===== config.mk =====
export PLATFORM = asap7
export DESIGN_NAME = bus_rr_mux
export DESIGN_NICKNAME = d
export VERILOG_FILES = /design/src/rtl/bus_rr_mux.sv
export SDC_FILE = /design/constraint.sdc
export NUM_CORES = 1
export LEC_CHECK = 0
export BUFFER_PORTS_ARGS = -buffer_cell BUFx4_ASAP7_75t_R
export CORE_ASPECT_RATIO = 0.6
export CORE_UTILIZATION = 30
export CORNER = WC
export DETAILED_ROUTE_END_ITERATION = 8
export MAX_ROUTING_LAYER = M5
export PLACE_DENSITY = 0.69
export SLEW_MARGIN = 10
export SYNTH_ARGS = -nofsm -noshare
export SYNTH_HDL_FRONTEND = slang
export SYNTH_SLANG_ARGS = --single-unit

===== constraint.sdc =====
# times in ps, capacitances in fF
create_clock -name clk -period 579 [get_ports clk]
set_input_delay 57.9 -clock clk [delete_from_list [all_inputs] [get_ports clk]]
set_output_delay 57.9 -clock clk [all_outputs]
set_load 2 [all_outputs]

===== src/rtl/bus_rr_mux.sv =====
// Multi-master / multi-slave system bus: registered round-robin arbiter with optional
// grant-length limit, base/mask slave decode and a one-cycle registered read return path.
module bus_rr_mux #(
  parameter int unsigned         NUM_M     = 2,
  parameter int unsigned         NUM_S     = 2,
  parameter int unsigned         AW        = 16,
  parameter int unsigned         DW        = 64,
  parameter logic [NUM_S*AW-1:0] SLV_BASE  = {16'h7000, 16'h0000},
  parameter logic [NUM_S*AW-1:0] SLV_MASK  = {16'hFE00, 16'hF800},
  parameter int unsigned         GRANT_MAX = 0
) (
  input  logic                clk,
  input  logic                reset_n,
  input  logic [NUM_M-1:0]    m_req,
  input  logic [NUM_M-1:0]    m_wr,
  input  logic [NUM_M*AW-1:0] m_addr,
  input  logic [NUM_M*DW-1:0] m_dout,
  output logic [NUM_M-1:0]    m_grant,
  output logic [DW-1:0]       m_din,
  output logic                bus_err,
  output logic [NUM_S-1:0]    s_sel,
  output logic                s_wr,
  output logic [AW-1:0]       s_addr,
  output logic [DW-1:0]       s_din,
  input  logic [NUM_S*DW-1:0] s_dout
);

  localparam int unsigned IW = (NUM_M > 1) ? $clog2(NUM_M) : 1;
  localparam int unsigned SW = (NUM_S > 1) ? $clog2(NUM_S) : 1;
  localparam int unsigned CW = (GRANT_MAX > 0) ? $clog2(GRANT_MAX + 1) : 1;

  localparam logic [0:0] ST_IDLE = 1'b0;
  localparam logic [0:0] ST_OWN  = 1'b1;

  logic [0:0]       state_q, state_d;
  logic [IW-1:0]    last_q, last_d;
  logic [NUM_M-1:0] grant_q, grant_d;
  logic             rd_vld_q, rd_vld_d;
  logic [SW-1:0]    rd_idx_q, rd_idx_d;
  logic             err_q, err_d;

  logic [IW-1:0]    win_c;
  logic             any_c;
  logic             others_c;
  logic             act_c;
  logic             limit_c;
  logic             hit_c;
  logic [SW-1:0]    hit_idx_c;

  // First requester searching upward from last+1; iterating backwards leaves the nearest one.
  always_comb begin : next_owner
    logic [IW-1:0] cand;
    cand  = '0;
    win_c = last_q;
    for (int k = int'(NUM_M); k >= 1; k--) begin
      cand = IW'((32'(last_q) + 32'(k)) % NUM_M);
      if (m_req[cand]) win_c = cand;
    end
  end

  assign any_c    = |m_req;
  assign others_c = |(m_req & ~grant_q);
  assign act_c    = |(m_req & grant_q);

  // Grant-length counter; only exists when a limit is configured.
  if (GRANT_MAX > 0) begin : g_cnt
    logic [CW-1:0] cnt_q, cnt_d;

    always_comb begin
      cnt_d = cnt_q;
      if (grant_d != grant_q) begin
        cnt_d = '0;
      end else if (|grant_q && (cnt_q < CW'(GRANT_MAX))) begin
        cnt_d = cnt_q + CW'(1);
      end
    end

    always_ff @(posedge clk or negedge reset_n) begin
      if (!reset_n) cnt_q <= '0;
      else          cnt_q <= cnt_d;
    end

    assign limit_c = (cnt_q >= CW'(GRANT_MAX - 1));
  end else begin : g_no_cnt
    assign limit_c = 1'b0;
  end

  // Arbiter FSM: ownership moves on release or on hitting the grant limit while others wait.
  always_comb begin : arb_fsm
    state_d = state_q;
    last_d  = last_q;
    grant_d = grant_q;
    case (state_q)
      ST_IDLE: begin
        if (any_c) begin
          state_d        = ST_OWN;
          last_d         = win_c;
          grant_d        = '0;
          grant_d[win_c] = 1'b1;
        end
      end
      ST_OWN: begin
        if ((!act_c && others_c) || (act_c && others_c && limit_c)) begin
          last_d         = win_c;
          grant_d        = '0;
          grant_d[win_c] = 1'b1;
        end else if (!act_c) begin
          state_d = ST_IDLE;
          grant_d = '0;
        end
      end
      default: begin
        state_d = ST_IDLE;
        grant_d = '0;
      end
    endcase
  end

  always_comb begin : bus_drive
    s_addr = '0;
    s_wr   = 1'b0;
    s_din  = '0;
    if (act_c) begin
      s_addr = m_addr[32'(last_q)*AW +: AW];
      s_wr   = m_wr[last_q];
      s_din  = m_dout[32'(last_q)*DW +: DW];
    end
  end

  // Lowest matching slave wins on overlapping windows.
  always_comb begin : decode
    hit_c     = 1'b0;
    hit_idx_c = '0;
    for (int i = int'(NUM_S) - 1; i >= 0; i--) begin
      if ((s_addr & SLV_MASK[i*AW +: AW]) == SLV_BASE[i*AW +: AW]) begin
        hit_c     = 1'b1;
        hit_idx_c = SW'(i);
      end
    end
    s_sel = '0;
    if (act_c && hit_c) s_sel[hit_idx_c] = 1'b1;
  end

  always_comb begin : ret_next
    rd_vld_d = act_c & hit_c & ~s_wr;
    rd_idx_d = hit_idx_c;
    err_d    = act_c & ~hit_c;
  end

  always_ff @(posedge clk or negedge reset_n) begin
    if (!reset_n) begin
      state_q  <= ST_IDLE;
      last_q   <= IW'(NUM_M - 1);
      grant_q  <= '0;
      rd_vld_q <= 1'b0;
      rd_idx_q <= '0;
      err_q    <= 1'b0;
    end else begin
      state_q  <= state_d;
      last_q   <= last_d;
      grant_q  <= grant_d;
      rd_vld_q <= rd_vld_d;
      rd_idx_q <= rd_idx_d;
      err_q    <= err_d;
    end
  end

  // Slaves present read data the cycle after the access, so the registered index steers it.
  always_comb begin : read_return
    m_din = '0;
    if (rd_vld_q) m_din = s_dout[32'(rd_idx_q)*DW +: DW];
  end

  assign m_grant = grant_q;
  assign bus_err = err_q;

endmodule


# Word level (Yosys, flattened, before mapping)
# Index checks and enable logic that the tools add are counted.
[totals] register_bits=7 latch_bits=0 mem_bits_rw=0 rom_bits=0 n_memories=0
[op_classes] n_addsub=2 multipliers=0 n_div=0 order_cmp=7 eq_ne=4 shifts=3 muxes=31 n_bitwise=9 n_reduce_logical=11
[ops] cell="128-bit by 8-bit variable part select with 64-bit output" count=2
[ops] cell="64-bit 2-to-1 mux" count=2
[ops] cell="32-bit by 6-bit variable part select with 16-bit output" count=1
[ops] cell="1-bit 2-to-1 mux" count=19
[ops] cell="16-bit zero test" count=1
[ops] cell="16-bit 2-to-1 mux" count=1
[ops] cell="1-bit by 2-bit < comparator with 1-bit output, second input constant" count=5
[ops] cell="2-bit 2-to-1 mux" count=4
[ops] cell="7-bit by 6-bit == test with 1-bit output, second input constant" count=1
[ops] cell="2-bit OR reduction" count=3
[ops] cell="2-bit bitwise AND" count=2
[ops] cell="1-bit logical AND" count=4
[ops] cell="1-bit case mux with 2 select lines" count=2
[ops] cell="2-bit case mux with 2 select lines" count=1
[ops] cell="2-bit AND reduction" count=2
[ops] cell="1-bit bitwise AND" count=3
[ops] cell="3-bit by 2-bit inequality test with 1-bit output, second input constant" count=1
[ops] cell="1-bit NOT" count=3
[ops] cell="1-bit adder, second input constant" count=2
[ops] cell="1-bit demux with 1-bit select" count=2
[ops] cell="1-bit >= comparator, second input constant" count=2
[ops] cell="2-bit by 1-bit inequality test with 1-bit output, second input constant" count=1
[ops] cell="2-bit inequality test, second input constant" count=1
[ops] cell="2-bit NOT" count=1
[ops] cell="1-bit zero test" count=1

# Longest topological paths before layout
# Gate-level depths: netlist of the first run.
[depth] word_depth=11 ltp_mapped=8 ltp_nobuf=5

# Worst setup path after synthesis of the first run
# Ideal clock, no wire load.
[synth_path] kind="flip-flop to flip-flop" start="register last_q" end="register rd_vld_q" arrival_ps=386.2 required_ps=546.6 slack_ps=160.4 stages_incl_launch_ff=8 path_buffers=2 path_cell_list="DFFASRHQNx1 > BUFx6f > AND2x2 > AO21x1 > OR5x1 > NOR2x1 > OA211x2 > BUFx6f"
[synth_between] elab_chain_len=7
[synth_rtl] item="from (decl)" line="36" text="logic [IW-1:0] last_q, last_d;"
[synth_rtl] item="from (signal assigned)" line="153" text="last_q <= IW'(NUM_M - 1);"
[synth_rtl] item="from (signal assigned)" line="160" text="last_q <= last_d;"
[synth_rtl] item="32-bit by 6-bit variable part select with 16-bit output" line="124" text="s_addr = m_addr[32'(last_q)*AW +: AW];"
[synth_rtl] item="16-bit 2-to-1 mux" line="123" text="if (act_c) begin"
[synth_rtl] item="7-bit by 6-bit == test with 1-bit output" line="135" text="if ((s_addr & SLV_MASK[i*AW +: AW]) == SLV_BASE[i*AW +: AW]) begin"
[synth_rtl] item="1-bit 2-to-1 mux (2 in a row)" line="135"
[synth_rtl] item="1-bit bitwise AND" line="145" text="rd_vld_d = act_c & hit_c & ~s_wr;"
[synth_rtl] item="1-bit bitwise AND *" line="145"
[synth_rtl] item="via rd_vld_d" line="38" text="logic rd_vld_q, rd_vld_d;"
[synth_rtl] item="to (signal assigned)" line="162" text="rd_vld_q <= rd_vld_d;"
[synth_rtl] item="to (decl)" line="38"
# Mark *: on every way through the listed nets, which the timed path passes. The rest lies on a longest branch. The select of a mux whose other input is x is not followed.
# A chain may end at the register's enable or synchronous reset.

# Final worst setup path of the first run
[layout_path] start="register last_q" end="output s_sel[0]"
[layout_between] elab_chain_len=10
[layout_rtl] item="32-bit by 6-bit variable part select with 16-bit output *" line="124"
[layout_rtl] item="16-bit 2-to-1 mux *" line="123"
[layout_rtl] item="7-bit by 6-bit == test with 1-bit output" line="135"
[layout_rtl] item="1-bit 2-to-1 mux (2 in a row)" line="135"
[layout_rtl] item="1-bit by 2-bit < comparator with 1-bit output (implied by the code) / 1-bit >= comparator (equally long branches)" line="141" text="if (act_c && hit_c) s_sel[hit_idx_c] = 1'b1;"
[layout_rtl] item="1-bit logical AND (implied by the code)" line="141"
[layout_rtl] item="1-bit 2-to-1 mux (implied by the code)" line="141"
[layout_rtl] item="1-bit demux with 1-bit select" line="141"
[layout_rtl] item="2-bit 2-to-1 mux *" line="141"
[layout_rtl] item="to (decl)" line="21" text="output logic [NUM_S-1:0] s_sel,"
# Mark *: on every way between the ends. The rest lies on a longest branch, timed or not.

==> impl_metrics.tcl, run 1 <==
set metrics [dict create \
    synth_cell_types 23 \
    period_share_pct 92.5 \
    leakagePower_nw 1610 \
    rr_worst_depth 6 \
    hpwl_um 2050 \
    viasPerCell 5.88 \
    nets 1311 \
    overflow 0 \
    synth_ff_type "DFFASRHQNx1" \
    cts_tree "built" \
    ys_warn_count 1 \
    outcome "finished, final reports clean" \
    worstMarginPinSlew_ps 213 \
    cts_buffer_depth 2 \
    start_util_pct 30.7 \
    clockPowerShare_pct 3.7 \
    cts_max_level 1 \
    yosys.area.top_type_share_pct 27.3 \
    grt_usage_pct 15.2 \
    clkSinkCount 7 \
    grt_setup_unrepaired "no" \
    timing.final.ws_setup_ps 43.6 \
    numCtsBuffers 3 \
    worstSetupEndpoint "s_sel[0]" \
    place_congestion 0.663 \
    endpoint_kind "primary output" \
    grt_pass1_wl_um 3380 \
    synth_common_cells "162 x AND2x2, 87 x AO21x1, 72 x INVx1" \
    core_area_um2 169 \
    syn_to_final_growth_pct 88.5 \
    p_int_uw 216 \
    drc 0 \
    cp_data_required_time_ps 521 \
    arrival_ps 477 \
    drt_iter0_drc 180 \
    crit_start "last_q$_DFFE_PN1P_" \
    ioPinCount 444 \
    yosysTopAreaCell "AND2x2" \
    reg2reg_setup_slack_ps 156 \
    finalSetupTns_ps 0 \
    fin_crit_ps 535 \
    die_w_um 19.0 \
    worstSetupPathType "register to primary output" \
    seqPwrFrac_pct 4.0 \
    first_global_vias 6171 \
    synth.avg_cell_area_um2 0.0871 \
    num_vias 6409 \
    drt-total-wl_um 2300 \
    finalHoldViolCount 0 \
    clock_latency_ps 66 \
    place_ws_ps 69.9 \
    maxSlewViolCount 0 \
    die_area_um2 231 \
    synthTopCellsByArea "AND2x2 27%, AO21x1 15%, OA21x2 13%, NAND2x1 11%, NOR2x1 11%" \
    synth_area_um2 51.8 \
    yosysMostFrequentCell "AND2x2" \
    drt_pass1_iterations 4 \
    synthCells 595 \
    hold_path_class "input pin to async pin" \
    ys_seq_area_share_pct 5.12 \
    r2r_end "rd_vld_q$_DFF_PN0_" \
    clock_skew_ps 1.86 \
    start_kind "register" \
    drive_above_1_share_pct 69.0 \
    p_sw_uw 132 \
    setup_viol 0 \
    power_density_nw_per_um2 3580 \
    synthArstFlopShare_pct 100 \
    ir_drop_mv 1.00 \
    antenna_left 0 \
    max-cap-violations 0 \
    ctsRootBufferMaster "BUFx4" \
    clk_pin_slew_ps 19 \
    rows 37 \
    p_comb_share_pct 92.3 \
    fmax_mhz 1870 \
    slew_headroom_pct 33.6 \
    rr_startpoint "last_q$_DFFE_PN1P_" \
    wire_per_inst_um 2.11 \
    portBuffers 443 \
    swShare_pct 37.7 \
    synth.ff_latch_count 7 \
    crit_fanout 51 \
    grt_max_degree 52 \
    diodes 0 \
    die_h_um 12.2 \
]
[stage by stage]
stage / hold WS [ps] / instance area (um^2) / util [%] / instances / power (mW)
after floorplan: 15.1 / 52.1 / - / 601 / 0.219
after global placement: 61.7 / 97.1 / 57.5 / 1084 / 0.338
after detailed placement: 61.8 / 97.1 / 57.5 / 1084 / 0.338
after CTS: 15.5 / 97.6 / 57.8 / 1089 / 0.352
after global routing: 16.0 / 97.7 / 57.9 / 1090 / 0.366
final: 14.3 / 97.7 / 57.9 / 1090 / 0.350
[flip-flops by register name, indices dropped and copies added, names as in the netlist]
register	count
bus_err	1
last_q	1
rd_vld_q	1
rd_idx_q	1
m_grant	2
state_q	1
[layout by cell type, fill, tap and decap left out]
cell,count
AND2x2,162
AND2x4,1
AND4x1,1
AO21x1,87
AO22x2,1
AO32x1,2
AOI21x1,1
BUFx2,9
BUFx3,7
BUFx4,446
BUFx6f,5
DFFASRHQNx1,7
INVx1,72
INVx2,2
INVx3,1
NAND2x1,65
NOR2x1,65
NOR3x1,1
OA211x2,1
OA21x2,65
OAI21x1,3
OAI22x1,1
OR2x2,1
OR4x1,1
OR5x1,2
TIEHIx1,7
[power groups by stage]
| stage | clock network [mW] | registers, mW | logic [mW] |
|---|---|---|---|
| 2_1_floorplan | 0 | 0.0142 | 0.205 |
| 3_3_place_gp | 0 | 0.0157 | 0.322 |
| 3_5_place_dp | 0 | 0.0159 | 0.322 |
| 4_1_cts | 0.0128 | 0.0157 | 0.323 |
| 5_1_grt | 0.0133 | 0.0141 | 0.338 |
| 6_report | 0.0130 | 0.0139 | 0.323 |
[repair_timing]
action	in CTS	in global routing
resized for setup	1	0
hold buffers	1	0
setup buffers	0	1
endpoints found under the setup margin	1	5
hold endpoints to repair	7	0
[final cells by class]
cell class | count | area (um^2)
Fill cell | 1007 | 71.2
Timing Repair Buffer | 463 | 47.1
Multi-Input combinational cell | 460 | 41.7
Inverter | 75 | 3.34
Sequential cell | 7 | 2.65
Tap cell | 74 | 2.16
Clock buffer | 4 | 0.379
Tie cell | 7 | 0.306
[cells by family (layout without fill, tap and decap cells)]
family / count (synthesis) / count (layout) / share of synthesized area [%]
flip-flops: 7 / 7 / 5.12
other: 1 / 7 / 0.0844
AND/OR/NAND/NOR: 299 / 299 / 50.9
buffers and inverters: 127 / 542 / 14.3
AO/OA/AOI/OAI: 161 / 161 / 29.6
[critical path, cell delays in order (launching register included)]
cell and delay [ps]:
DFFASRHQNx1 97, BUFx6f 42, BUFx6f 46, AND2x2 49, OR5x1 72, NOR2x1 30
AND2x2 37, BUFx4 36
[worst min path at each step]
stage,startpoint,to,cells past startpoint
finish,reset_n,last_q$_DFFE_PN1P_,2
global route,reset_n,m_grant[0]$_DFFE_PN0P_,2
CTS,reset_n,last_q$_DFFE_PN1P_,2
detailed placement,reset_n,last_q$_DFFE_PN1P_,1
global placement,reset_n,last_q$_DFFE_PN1P_,1
floorplan,reset_n,last_q$_DFFE_PN1P_,0
[layer usage]
layer / global-route usage [%] / vias up / wire (um)
M7: - / - / 0
M1: - / 2670 / -
M2: 22.3 / 2910 / 735
M4: 8.91 / 236 / 419
M3: 20.7 / 593 / 910
M6: - / 0 / 0
M5: 5.94 / 0 / 231
(Power assumes the default switching activity.)
==> inputs of run 2 (changes only) <==
--- a/config.mk
+++ b/config.mk
@@ -12,6 +12,7 @@
 export DETAILED_ROUTE_END_ITERATION = 8
 export MAX_ROUTING_LAYER = M5
 export PLACE_DENSITY = 0.69
+export REMOVE_ABC_BUFFERS = 1
 export SLEW_MARGIN = 10
 export SYNTH_ARGS = -nofsm -noshare
 export SYNTH_HDL_FRONTEND = slang
==> run 2 against run 1 <==
Sequential power is 4% higher; cell area down 0.52%; clock skew increased by 0.91 ps; routed wire length grew 3.7%; critical path depth shrank 1; clock power about the same.
==> impl_metrics.tcl, run 2 (synthesis gave the netlist of run 1 again) <==
set metrics [dict create \
    place_congestion 0.707 \
    hold-worst-slack_ps 12.3 \
    clock_latency_ps 66 \
    leakagePower_nw 1600 \
    hold_path_class "input pin to async pin" \
    finalSetupTns_ps 0 \
    wl_m3_um 892 \
    ir_drop_mv 1.16 \
    rows 37 \
    drt_iter0_drc 154 \
    layout_commonest_cell "BUFx4" \
    antenna_left 0 \
    p_comb_share_pct 92.2 \
    maxSlewViolCount 0 \
    p_int_uw 215 \
    timing.final.ws_setup_ps 28.9 \
    cp_data_required_time_ps 521 \
    ctsRootBufferMaster "BUFx4" \
    grt_pass1_wl_um 3500 \
    period_share_pct 95.0 \
    syn_to_final_growth_pct 87.5 \
    arrival_ps 492 \
    portBuffers 443 \
    ioPinCount 444 \
    final_area_um2 97.2 \
    max-cap-violations 0 \
    crit_fanout 32 \
    wl_m2_um 803 \
    clk_pin_slew_ps 20 \
    wire_per_inst_um 2.20 \
    swShare_pct 37.7 \
    num_vias 6484 \
    drc 0 \
    p_sw_uw 131 \
    overflow 0 \
    layout_common_cells "446 x BUFx4, 162 x AND2x2, 87 x AO21x1" \
    drt_pass1_iterations 3 \
    grt_usage_pct 15.8 \
    viasPerCell 5.99 \
    clkSinkCount 7 \
    core_area_um2 169 \
    drive_above_1_share_pct 68.8 \
    seqPwrFrac_pct 4.2 \
    hpwl_um 2120 \
    dr_wl_m4_um 414 \
    worstSetupPathType "register to primary output" \
    dr.max_layer_used "M5" \
    setup_viol 0 \
    nets 1303 \
    slew_headroom_pct 34.3 \
    fin_crit_ps 550 \
    place_ws_ps 88.9 \
    fmax_mhz 1820 \
    cts_buffer_depth 2 \
    power_density_nw_per_um2 3570 \
    finalHoldViolCount 0 \
    worstMarginPinSlew_ps 210 \
    diodes 0 \
    die_w_um 19.0 \
    grt_setup_unrepaired "no" \
    place_area_um2 96.7 \
    die_area_um2 231 \
    drt-total-wl_um 2380 \
    clock_skew_ps 2.77 \
    start_util_pct 30.7 \
    largest_register_ffs 2 \
    clockPowerShare_pct 3.6 \
    first_global_vias 6331 \
    cts_max_level 1 \
    start_kind "register" \
    numCtsBuffers 3 \
    endpoint_kind "primary output" \
    grt_max_degree 83 \
    outcome "finished, final reports clean" \
    die_h_um 12.2 \
    cts_tree "built" \
]
==> run 2: cell count changes in the layout (fill, tap and decap cells not counted), sizes merged <==
| cell | previous run | this run |
|---|---|---|
| BUF | 467 | 459 |
==> run 2: final cells by class <==
type | instances | area, um^2
repair buffers | 455 | 46.6
multi-input cells | 460 | 41.7
clock buffers | 4 | 0.379
fillers | 1008 | 71.7
tie cells | 7 | 0.306
flip-flops and latches | 7 | 2.65
inverters | 75 | 3.34
well taps | 74 | 2.16
==> run 2: routing by layer <==
layer	up-vias	GRT usage (%)
M1	2654	-
M6	0	-
M7	-	-
M3	600	20.6
M4	261	7.97
M5	0	7.15
M2	2969	24.8
==> run 2: repair_timing <==
action | CTS | global route
gates resized for setup | 0 | 2
hold buffers | 1 | 0
setup buffers | 0 | 0
endpoints found under the setup margin | 0 | 1
hold endpoints to repair | 7 | 0
==> run 2: critical path: stages (launching register included) <==
cell         delay [ps]
DFFASRHQNx1         123
INVx3                65
BUFx5                79
AO21x1               44
NOR2x1               31
AND2x2               37
BUFx4                42
==> run 2: path summary, 6_finish.rpt <==
check                              startpoint                      to  slack (ps)  cells after the start
max in group asynchronous             reset_n      last_q$_DFFE_PN1P_         535                      2
hold / removal                        reset_n      last_q$_DFFE_PN1P_          12                      2
hold reg to reg             state_q$_DFF_PN0_  m_grant[0]$_DFFE_PN0P_         115                      1
min in group clk                     m_req[0]  m_grant[1]$_DFFE_PN0P_          47                      3
setup / recovery           last_q$_DFFE_PN1P_                s_sel[0]          29                      6
setup reg to reg           last_q$_DFFE_PN1P_      rd_vld_q$_DFF_PN0_         125                      6
==> run 2: power groups by stage <==
stage	combinational (mW)	clock [mW]	sequential, mW
floorplan	0.188	0	0.0276
global placement	0.322	0	0.0146
detailed placement	0.323	0	0.0147
CTS	0.323	0.0130	0.0145
global route	0.336	0.0136	0.0146
finish	0.320	0.0127	0.0144
==> run 2: per-stage QoR <==
stage | total power, mW | util [%] | instances
after floorplan | 0.215 | - | 549
after global placement | 0.337 | 57.3 | 1077
after detailed placement | 0.337 | 57.3 | 1077
after CTS | 0.351 | 57.5 | 1082
after global routing | 0.364 | 57.6 | 1082
final | 0.347 | 57.6 | 1082
==> inputs of run 3 (changes only) <==
--- a/config.mk
+++ b/config.mk
@@ -6,10 +6,10 @@
 export NUM_CORES = 1
 export LEC_CHECK = 0
 export BUFFER_PORTS_ARGS = -buffer_cell BUFx4_ASAP7_75t_R
-export CORE_ASPECT_RATIO = 0.6
-export CORE_UTILIZATION = 30
+export CORE_AREA = 1 1 14.3 14.5
 export CORNER = WC
 export DETAILED_ROUTE_END_ITERATION = 8
+export DIE_AREA = 0 0 15.3 15.5
 export MAX_ROUTING_LAYER = M5
 export PLACE_DENSITY = 0.69
 export REMOVE_ABC_BUFFERS = 1
==> run 3 against run 2 <==
Clock power hardly changed; non-clock buffer count is 10 higher; fmax fell by 1.8%; cell area is 1.7% higher; routed wire length shrank 1.4%; sequential power is 3% higher; global-route usage shrank 0.84 points; sequential share of layout area about the same; critical path type unchanged.
==> impl_metrics.tcl, run 3 (synthesis gave the netlist of run 1 again) <==
set metrics [dict create \
    drt-total-wl_um 2350 \
    worstPathBufferInverterCount 2 \
    seqPwrFrac_pct 4.3 \
    antenna_left 0 \
    drt_iter0_drc 122 \
    num_vias 6320 \
    slew_headroom_pct 35.7 \
    grt_setup_unrepaired "no" \
    syn_to_final_growth_pct 90.7 \
    leakagePower_nw 1630 \
    ctsRootBufferMaster "BUFx4" \
    place_area_um2 98.3 \
    endpoint_kind "primary output" \
    cts_tree "built" \
    first_global_vias 6196 \
    reg2reg_setup_slack_ps 119 \
    diodes 0 \
    core_area_um2 175 \
    viasPerCell 5.66 \
    regArea_um2 2.65 \
    fin_crit_ps 560 \
    cp_common_cell "AND2x2" \
    drt_pass1_iterations 4 \
    p_int_uw 215 \
    rr_worst_depth 6 \
    die_area_um2 237 \
    die_h_um 15.5 \
    outcome "finished, final reports clean" \
    clkSinkCount 7 \
    p_comb_share_pct 92.2 \
    overflow 0 \
    multiInputGateArea_um2 41.7 \
    slowest_delay_ps 125 \
    rr_startpoint "last_q$_DFFE_PN1P_" \
    setup_viol 0 \
    clk_pin_slew_ps 19 \
    rows 49 \
    swShare_pct 38.0 \
    cts_buffer_depth 2 \
    grt_usage_pct 15.0 \
    layout_commonest_cell "BUFx4" \
    place_congestion 0.641 \
    total_power_uw 349 \
    fmax_mhz 1790 \
    crit_fanout 9 \
    hold-worst-slack_ps 12.1 \
    worstMarginPinSlew_ps 206 \
    portBuffers 443 \
    maxSlewViolCount 0 \
    ir_drop_mv 1.38 \
    cpMaxStageDelayCell "DFFASRHQNx1" \
    grt_max_degree 53 \
    clock_skew_ps 2.18 \
    arrival_ps 502 \
    power_density_nw_per_um2 3530 \
    finalHoldViolCount 0 \
    drc 0 \
    r2r_end "rd_vld_q$_DFF_PN0_" \
    grt_pass1_wl_um 3400 \
    nFillCells 1082 \
    largest_register_ffs 2 \
    utilization_pct 56.5 \
    cp_data_required_time_ps 521 \
    die_w_um 15.3 \
    clock_latency_ps 65 \
    worstSetupPathType "register to primary output" \
    layout_common_cells "446 x BUFx4, 162 x AND2x2, 87 x AO21x1" \
    period_share_pct 96.7 \
    hold_path_class "input pin to async pin" \
    numCtsBuffers 3 \
    start_util_pct 29.6 \
    cts_max_level 1 \
    cp_top_family "simple AND/OR/NAND/NOR gates" \
    final_area_um2 98.8 \
    max-cap-violations 0 \
    ioPinCount 444 \
    wire_per_inst_um 2.10 \
    path_cells "BUFx2, AND2x2, AO21x1, OR5x1, NOR2x1, AND2x2, BUFx4" \
    start_kind "register" \
    nets 1313 \
    clockPowerShare_pct 3.6 \
    p_sw_uw 132 \
    drive_above_1_share_pct 69.1 \
    hpwl_um 2140 \
]
[run 3: power groups by stage]
stage / combinational (mW) / clock, mW / sequential [mW]
after global placement: 0.324 / 0 / 0.0148
final: 0.321 / 0.0125 / 0.0148
after detailed placement: 0.325 / 0 / 0.0149
after floorplan: 0.188 / 0 / 0.0276
after global routing: 0.337 / 0.0131 / 0.0151
after CTS: 0.326 / 0.0125 / 0.0148
[run 3: repair_timing]
item	in CTS	in global routing
hold endpoints to repair	7	0
setup buffers	0	0
resized for setup	0	2
setup endpoints to repair	0	1
hold buffers	1	0
[run 3: worst max-delay path by stage]
stage,slack [ps],cells past startpoint,end,from
floorplan,-388,2,m_din[0],rd_idx_q$_DFF_PN0_
global placement,88,6,s_sel[1],last_q$_DFFE_PN1P_
detailed placement,85,6,s_sel[1],last_q$_DFFE_PN1P_
CTS,9,6,s_sel[1],last_q$_DFFE_PN1P_
global route,8,7,s_sel[0],last_q$_DFFE_PN1P_
finish,19,7,s_sel[0],last_q$_DFFE_PN1P_
[run 3: metal layers]
layer / track usage (%) / vias to the layer above / routed length [um]
M1: - / 2674 / -
M2: 20.4 / 2910 / 671
M3: 20.5 / 563 / 908
M4: 11.3 / 173 / 570
M5: 5.25 / 0 / 199
M6: - / 0 / 0
M7: - / - / 0
[run 3: layout make-up]
class / instances / share of cell area (%)
tap: 98 / 2.89
sequential: 7 / 2.69
tie: 7 / 0.310
timing repair buffer: 465 / 48.1
clock buffer: 4 / 0.384
multi-input combinational: 460 / 42.2
inverter: 75 / 3.38
[run 3: through the flow]
step                TNS [ps]  setup WS [ps]  instances
finish                     0           18.9       1116
CTS                        0           8.98       1116
detailed placement         0           84.6       1111
global route               0           7.53       1116
floorplan             -48361           -388        549
global placement           0           87.9       1111
